[src/rtl/facto_queue_core.sv]
// facto_queue_core: queued factorial / double-factorial accelerator on a simple slave bus.
// Operands are pushed into an operand FIFO, processed back-to-back by a
// bit-serial shift-add multiplier FSM, and the results are collected in a result FIFO.
module facto_queue_core #(
    parameter int          DATA_W  = 64,
    parameter int          DEPTH   = 4,
    parameter logic [7:0]  BASE_HI = 8'h70
) (
    input  logic        clk,
    input  logic        reset_n,
    input  logic        s_sel,
    input  logic        s_wr,
    input  logic [15:0] s_addr,
    input  logic [63:0] s_din,
    output logic [63:0] s_dout,
    output logic        interrupt
);

    localparam int RES_W  = 2 * DATA_W;
    localparam int PROD_W = 3 * DATA_W;
    localparam int AW     = $clog2(DEPTH);
    localparam int CNT_W  = $clog2(DATA_W);
    localparam logic [AW:0] FULL_CNT = (AW + 1)'(DEPTH);

    typedef enum logic [2:0] {S_IDLE, S_LOAD, S_MUL, S_NEXT, S_WRITE, S_DONE} state_t;

    state_t state, state_nxt;

    // bus decode
    logic       acc_ok, wr_v, rd_v;
    logic [2:0] idx;
    logic       start_req, clear_req, push_req, pop_req;

    assign acc_ok    = s_sel && (s_addr[15:8] == BASE_HI);
    assign idx       = s_addr[5:3];
    assign wr_v      = acc_ok && s_wr;
    assign rd_v      = acc_ok && !s_wr;
    assign start_req = wr_v && (idx == 3'd0) && s_din[0];
    assign clear_req = wr_v && (idx == 3'd1) && s_din[0];
    assign push_req  = wr_v && (idx == 3'd4);
    assign pop_req   = rd_v && (idx == 3'd6);

    logic unused_bits;
    assign unused_bits = ^{s_addr[7:6], s_addr[2:0], s_din};

    // control registers
    logic              opdone, ovf, err, intr_en, mode;
    logic [DATA_W-1:0] last_op;

    // operand FIFO
    logic [DATA_W-1:0] opq_mem [DEPTH];
    logic [AW:0]       opq_wp, opq_rp, opq_cnt;
    logic              opq_empty, opq_full, opq_pop, opq_push, push_drop;
    logic [DATA_W-1:0] opq_head;

    assign opq_cnt   = opq_wp - opq_rp;
    assign opq_empty = (opq_cnt == '0);
    assign opq_full  = (opq_cnt == FULL_CNT);
    assign opq_head  = opq_mem[opq_rp[AW-1:0]];
    // A push into a full queue still lands when the FSM pops in the same cycle.
    assign opq_push  = push_req && (!opq_full || opq_pop);
    assign push_drop = push_req && opq_full && !opq_pop;

    // result FIFO
    logic [RES_W-1:0] resq_mem [DEPTH];
    logic [AW:0]      resq_wp, resq_rp, resq_cnt;
    logic             resq_empty, resq_full, resq_push, resq_pop, pop_err;
    logic [RES_W-1:0] res_head;

    assign resq_cnt   = resq_wp - resq_rp;
    assign resq_empty = (resq_cnt == '0);
    assign resq_full  = (resq_cnt == FULL_CNT);
    assign res_head   = resq_empty ? '0 : resq_mem[resq_rp[AW-1:0]];
    assign resq_pop   = pop_req && !resq_empty;
    assign pop_err    = pop_req && resq_empty;

    // multiplier datapath
    logic [DATA_W-1:0] ctr, mplier, ctr_dec;
    logic [RES_W-1:0]  acc;
    logic [PROD_W-1:0] prod, mcand, prod_nxt;
    logic [CNT_W-1:0]  bit_cnt;
    logic              mul_last, ovf_hit, busy;

    assign prod_nxt = mplier[0] ? (prod + mcand) : prod;
    assign mul_last = (bit_cnt == CNT_W'(DATA_W - 1));
    assign ctr_dec  = mode ? (ctr - DATA_W'(2)) : (ctr - DATA_W'(1));
    assign ovf_hit  = (state == S_MUL) && mul_last && (|prod_nxt[PROD_W-1:RES_W]);

    // FSM state register
    always_ff @(posedge clk) begin
        if (!reset_n) state <= S_IDLE;
        else          state <= state_nxt;
    end

    // FSM next-state logic; OPCLEAR overrides every other transition
    always_comb begin
        state_nxt = state;
        if (clear_req) begin
            state_nxt = S_IDLE;
        end else begin
            case (state)
                S_IDLE:  if (start_req && !opq_empty) state_nxt = S_LOAD;
                S_LOAD:  state_nxt = (opq_head <= DATA_W'(1)) ? S_WRITE : S_MUL;
                S_MUL:   if (mul_last) state_nxt = S_NEXT;
                S_NEXT:  state_nxt = (ctr_dec <= DATA_W'(1)) ? S_WRITE : S_MUL;
                S_WRITE: if (!resq_full) state_nxt = opq_empty ? S_DONE : S_LOAD;
                S_DONE:  state_nxt = S_IDLE;
                default: state_nxt = S_IDLE;
            endcase
        end
    end

    // FSM outputs: FIFO strobes and busy flag
    always_comb begin
        busy      = (state != S_IDLE);
        opq_pop   = (state == S_LOAD) && !clear_req;
        resq_push = (state == S_WRITE) && !resq_full && !clear_req;
    end

    // operand / result FIFO pointers
    always_ff @(posedge clk) begin
        if (!reset_n || clear_req) begin
            opq_wp  <= '0;
            opq_rp  <= '0;
            resq_wp <= '0;
            resq_rp <= '0;
        end else begin
            if (opq_push)  opq_wp  <= opq_wp + (AW + 1)'(1);
            if (opq_pop)   opq_rp  <= opq_rp + (AW + 1)'(1);
            if (resq_push) resq_wp <= resq_wp + (AW + 1)'(1);
            if (resq_pop)  resq_rp <= resq_rp + (AW + 1)'(1);
        end
    end

    // FIFO storage writes
    always_ff @(posedge clk) begin
        if (opq_push)  opq_mem[opq_wp[AW-1:0]]   <= s_din[DATA_W-1:0];
        if (resq_push) resq_mem[resq_wp[AW-1:0]] <= acc;
    end

    // bit-serial shift-add multiplier and counter
    always_ff @(posedge clk) begin
        case (state)
            S_LOAD: begin
                ctr     <= opq_head;
                acc     <= RES_W'(1);
                mcand   <= PROD_W'(1);
                mplier  <= opq_head;
                prod    <= '0;
                bit_cnt <= '0;
            end
            S_MUL: begin
                prod    <= prod_nxt;
                mcand   <= mcand << 1;
                mplier  <= mplier >> 1;
                bit_cnt <= bit_cnt + CNT_W'(1);
                if (mul_last) acc <= prod_nxt[RES_W-1:0];
            end
            S_NEXT: begin
                ctr     <= ctr_dec;
                mcand   <= PROD_W'(acc);
                mplier  <= ctr_dec;
                prod    <= '0;
                bit_cnt <= '0;
            end
            default: ;
        endcase
    end

    // software-visible control and status registers
    always_ff @(posedge clk) begin
        if (!reset_n) begin
            opdone  <= 1'b0;
            ovf     <= 1'b0;
            err     <= 1'b0;
            intr_en <= 1'b0;
            mode    <= 1'b0;
            last_op <= '0;
        end else if (clear_req) begin
            opdone <= 1'b0;
            ovf    <= 1'b0;
            err    <= 1'b0;
        end else begin
            if (state == S_IDLE && start_req) opdone <= opq_empty;
            if (resq_push && opq_empty)       opdone <= 1'b1;
            if (ovf_hit)                      ovf    <= 1'b1;
            if (push_drop || pop_err)         err    <= 1'b1;
            if (wr_v && idx == 3'd3)          intr_en <= s_din[0];
            if (wr_v && idx == 3'd7)          mode    <= s_din[0];
            if (opq_push)                     last_op <= s_din[DATA_W-1:0];
        end
    end

    logic [63:0] res_h, res_l;

    generate
        if (RES_W > 64) begin : g_wide
            assign res_h = 64'(res_head[RES_W-1:64]);
            assign res_l = res_head[63:0];
        end else begin : g_narrow
            assign res_h = '0;
            assign res_l = 64'(res_head);
        end
    endgenerate

    logic [63:0] status;
    assign status = {40'd0, 8'(resq_cnt), 8'(opq_cnt), 1'b0, err, ovf,
                     resq_empty, opq_empty, opq_full, busy, opdone};

    // read mux; write-only and unselected accesses read as zero
    always_comb begin
        s_dout = '0;
        if (rd_v) begin
            case (idx)
                3'd2:    s_dout = status;
                3'd3:    s_dout = {63'd0, intr_en};
                3'd4:    s_dout = 64'(last_op);
                3'd5:    s_dout = res_h;
                3'd6:    s_dout = res_l;
                3'd7:    s_dout = {63'd0, mode};
                default: s_dout = '0;
            endcase
        end
    end

    assign interrupt = intr_en & opdone;

endmodule
[config.mk]
export PLATFORM = asap7
export DESIGN_NAME = facto_queue_core
export DESIGN_NICKNAME = d
export VERILOG_FILES = /design/src/rtl/facto_queue_core.sv
export SDC_FILE = /design/constraint.sdc
export NUM_CORES = 2
export LEC_CHECK = 0
export BUFFER_PORTS_ARGS = -buffer_cell BUFx2_ASAP7_75t_R
export CAP_MARGIN = 20
export CORE_ASPECT_RATIO = 1.25
export CORE_MARGIN = 3
export CORE_UTILIZATION = 57
export CORNER = BC
export DETAILED_ROUTE_END_ITERATION = 16
export PLACE_DENSITY = 0.85
export REMOVE_ABC_BUFFERS = 1
export SKIP_CTS_REPAIR_TIMING = 1
export SKIP_LAST_GASP = 1
export SYNTH_ARGS = -nofsm -noshare
export SYNTH_HDL_FRONTEND = slang
export SYNTH_SLANG_ARGS = --single-unit
[constraint.sdc]
# times in ps, capacitances in fF
create_clock -name clk -period 565 [get_ports clk]
set_input_delay 113 -clock clk [delete_from_list [all_inputs] [get_ports clk]]
set_output_delay 113 -clock clk [all_outputs]
set_load 2 [all_outputs]
# --- After elaboration in Yosys (flattened, before gate mapping) ---
# Memory sizes are Yosys's and may differ from the RTL's. A register that Yosys moved wholly into a read port is not among the register bits.
# Index checks and enable logic that the tools add are counted.
totals:
  out_inout_bits: 65
  memories: 2
  ramBits: 768
  register_bits: 730
  inputBits: 84
op_classes:
  eq_ne: 18
  mux: 29
  magnitude_cmp: 2
  reduce_logical: 53
  add_sub_neg: 10
  bitwise: 3
mem_list:
  columns: ["name", "depth", "word_bits", "rd", "rd_ports_with_merged_regs", "wr", "line", "source"]
  rows:
  - ["resq_mem", 4, 128, 1, 1, 1, "65", "logic [RES_W-1:0] resq_mem [DEPTH];"]
  - ["opq_mem", 4, 64, 1, 1, 1, "51", "logic [DATA_W-1:0] opq_mem [DEPTH];"]
ops:
  columns: ["operator", "count"]
  rows:
  - ["$pmux W192 S3", 1]
  - ["$pmux W192 S2", 1]
  - ["$pmux W64 S6", 1]
  - ["$mux W128", 2]
  - ["$pmux W128 S2", 1]
  - ["$add A192 B192 Y192", 1]
  - ["$mux W192", 1]
  - ["$pmux W64 S3", 1]
  - ["$le A64 B1 Y1 const B", 2]
  - ["$mux W64", 2]
  - ["$pmux W64 S2", 1]
  - ["$reduce_or A64 Y1", 1]
  - ["$sub A64 B1 Y64 const B", 1]
  - ["$sub A64 B2 Y64 const B", 1]
  - ["$logic_and A1 B1 Y1", 24]
  - ["$eq A3 B3 Y1 const B", 7]
  - ["$mux W3", 6]
  - ["$pmux W3 S5", 1]
  - ["$add A3 B1 Y3 const B", 4]
  - ["$eq A3 B2 Y1 const B", 4]
  - ["$logic_not A3 Y1", 4]
  - ["$pmux W6 S2", 1]
  - ["$eq A8 B7 Y1 const B", 1]
  - ["$logic_not A1 Y1", 8]
  - ["other kinds (15)", 38]

# --- Logic depth before layout (Yosys ltp) ---
logic_depth:
  word_depth: 11
  depth_mapped: 17
  mapped_depth_nobuf: 17

# --- Least setup slack after synthesis ---
# Ideal clock, no wire load.
synth_timing:
  path_type: "reg-to-reg"
  startpoint: "register mcand[0]"
  endpoint: "register ovf"
  n_path_buf: 0
  t_required_ps: 556.6
  path_slack_ps: 129.7
  arrival_ps: 426.9
  stages_incl_launch_ff: 18
  synth_period_minus_slack_ps: 435.3
  path_cell_list: "DFFHQNx1 -> NOR2x1 -> FAx1 -> MAJx2 -> OAI21x1 -> AO211x2 -> AO21x1 -> AO21x1 -> AO222x2 -> OA21x2 -> OR5x1 -> NAND2x1 -> XNOR2x2 -> AO21x1 -> AO21x1 -> OR5x1 -> OR4x1 -> OA31x2"
synth_between:
  elab_chain_len: 4
synth_rtl:
  columns: ["element", "line", "source"]
  rows:
  - ["start: declaration", "80", "logic [PROD_W-1:0] prod, mcand, prod_nxt;"]
  - ["start signal: assignment", "154", "mcand <= mcand << 1;"]
  - ["start signal: assignment", "161", "mcand <= PROD_W'(acc);"]
  - ["$add A192 B192 Y192", "84", "assign prod_nxt = mplier[0] ? (prod + mcand) : prod;"]
  - ["$mux W192", "84", null]
  - ["$reduce_or A64 Y1", "87", "assign ovf_hit = (state == S_MUL) && mul_last && (|prod_nxt[PROD_W-1:RES_W]);"]
  - ["$logic_and A1 B1 Y1", "87", null]
  - ["end signal: assignment", "174", "ovf <= 1'b0;"]
  - ["end signal: assignment", "181", "ovf <= 1'b0;"]
  - ["end signal: assignment", "186", "if (ovf_hit) ovf <= 1'b1;"]
  - ["end: declaration", "47", "logic opdone, ovf, err, intr_en, mode;"]
# Every way passes these cells.
# A chain may end at the register's enable or synchronous reset.

==> out/results.ini <==
[status]
status=finished clean

[worst_setup_path]
worstSetupEndpointType=output pin
cp_cell_sequence=BUFx24, OA211x2, OA21x2, OA21x2, OA21x2, BUFx2
crit_top_cell=OA21x2
reg2reg_depth=17
critical_path_class=reg2out
arrival_ps=416
start_kind=flop
crit_fanout=68
crit_required_ps=452
ff2ff_setup_slack_ps=54
r2r-end=ovf
cpPeakStageDelay_ps=95
r2r_start=prod[0]
slowest_stage=DFFHQNx3

[cells_and_area]
diodes=0
nets=10400
nFillCells=10900
final_area_mm2=0.00138
drive_gt1_share_pct=32.1
area_growth_pct=1.55

[clocking]
htree_levels=3
clkTransAtPathRegs_ps=16
root_buffer=BUFx16f
cts_buffer_depth=3
cts_buffers=74
cts_sinks=1502
clock_latency_ps=87
cts_tree=done

[yosys]
ys_warn_count=1
synth_compound_area_share_pct=29.8
synth_common_cells=DFFHQNx1 (1502), AO21x1 (972), NAND2x1 (876), AND2x2 (871), BUFx2 (870)
synth.cell_area_mm2=0.00136
syn_avg_cell_area_um2=0.125
synth_async_sr_flop_share_pct=0
yosys.cell_types.count=51
synth_flop_cell=DFFHQNx1
post-synth-top-area-cell=DFFHQNx1
synth.most_common_cell=DFFHQNx1
synth.area.top_cells=DFFHQNx1 (32%), AO21x1 (6.3%), NAND2x1 (5.6%)
synth_comb_area_leader=compound AO/OA/AOI/OAI gates
syn_inst=10800
yosys.area_share.adder_pct=0.958
ys_seq_area_share_pct=32.3
synth_top_area_share_pct=32.3
synth-xor-area-share_pct=6.80
ys_ff_latch=1502
synthSimpleGateAreaFrac_pct=22.7

[floorplan]
die_height_um=60.5
io-pin-count=149
start_util_pct=57.4
core-area_mm2=0.00236
fp-row-count=201
chipWidth_um=49.6
die_area_mm2=0.00301

[detailed_routing]
routed_via_density=9.25
ant_nets=0
dr.pass1.iters=5
wirelength_um=36000
m2_length_um=10300
avgRoutedWirePerCell_um=3.31
route.m3.wl_um=17900
wl_m4_um=4880
detail_route.iter0.violations=2744
route.detailed.drc=0
dr_total_vias=101000

[placed_design]
placed_cell_area_mm2=0.00133
hpwl_um=26800
place_congestion=0.745
dp_slack_ps=70.6
numPortBuffers=143

[flow_run]
cap_violations=0

[hold_path]
min_to=mplier[25]
min_path_type=reg2reg
min_from=mplier[25]
hold_path_depth=1

[timing]
hold_viol=0
period_needed_ps=529
tns_ps=0
setup_slack_ps=36.2
skew_ps=15.1
tightest_slew_ps=295
slew-limit-headroom_pct=7.70
rsz0062_at_grt=false
maxSlewViolCount=0
timing.fmax_mhz=1890
final-setup-viol-count=0
finalCritPeriodShare_pct=93.6

[pwr]
p_leak_uw=1.07
vdd_ir_drop_max_v=0.00718
total_power_uw=7610
pwr_density_cell_mw_per_mm2=5530

[global_route]
first_global_vias=89000
grt_max_degree=151
grt_overflow=0
grt_pass1_wl_um=52000
grt.total_usage_pct=13.6

==> report_power, final <==
| part | switching, µW | leakage (µW) | internal, µW |
|---|---|---|---|
| logic | 45.1 | 0.824 | 32.2 |
| clock network | 1540 | 0.0411 | 2010 |
| registers | 1.37 | 0.204 | 3990 |
| total | 1590 | 1.07 | 6020 |
==> worst max-delay path: cells and delay by family, from the launching register on <==
family	cells	cell delay (ps)
buffers and inverters	2	62
flip-flops	1	95
AO/OA/AOI/OAI	4	111
==> registers in the layout, summed over array words and instances, names as in the netlist, 6 cells and up, named ones only <==
name      cells
last_op      64
bit_cnt       6
mplier       64
prod        192
resq_mem    512
acc         128
mcand       192
ctr          64
opq_mem     256
==> stage by stage <==
| step | util (%) | hold slack [ps] | cells |
|---|---|---|---|
| 3_5_place_dp | 56.4 | 35.2 | 10800 |
| 5_1_grt | 58.3 | 36.1 | 10900 |
| 6_report | 58.3 | 35.5 | 10900 |
| 2_1_floorplan | - | 34.1 | 9927 |
| 3_3_place_gp | 56.4 | 34.8 | 10800 |
| 4_1_cts | 58.2 | 27.8 | 10900 |
==> routing by layer <==
layer  GRT usage [%]  vias up  part of all wire, %
M7             0.408        -                 0.38
M6            0.0362       29                0.078
M5              6.52       35                  7.6
M4              3.29     1138                   14
M3              28.7     8465                   50
M2              27.1    54500                   29
M1                 -    36700                    -
==> logic make-up (layout without fill, tap and decap cells) <==
family                   Yosys count  in the layout
flip-flops                      1502           1502
AND/OR/NAND/NOR                 3437           3437
AO/OA/AOI/OAI                   3594           3594
buffers and inverters           1638           1185
adder cells (fa/ha/maj)           98             98
XOR/XNOR                         575            575
==> cells in the final DEF, fill, tap and decap left out, drive strengths merged, types with 441 or more instances in the layout <==
cell type,instances
DFFHQN,1502
AND2,872
AND3,649
AO21,973
BUF,441
OA21,555
OA211,476
AOI21,634
INV,734
NAND2,876
==> worst max path at each step <==
stage / from / endpoint / slack (ps) / cells past startpoint
CTS: resq_wp[0] / s_dout[4] / 31 / 9
detailed placement: s_addr[8] / opq_mem[1][19] / 71 / 14
global placement: s_addr[8] / opq_mem[1][25] / 73 / 14
floorplan: state[0] / mplier[14] / -2586 / 5
finish: flop / s_dout[50] / 36 / 6
global route: resq_wp[0] / s_dout[50] / 26 / 8
==> cell type report <==
type / count / area, µm² / share of cell area, %
multi-input cells: 7704 / 820 / 59.5
flip-flops and latches: 1502 / 438 / 31.8
clock buffers: 112 / 37.1 / 2.70
inverters: 721 / 31.7 / 2.30
repair buffers: 329 / 30.7 / 2.23
well taps: 503 / 14.7 / 1.06
clock inverters: 23 / 5.73 / 0.416
No activity file was read; power rests on OpenSTA's default activity.
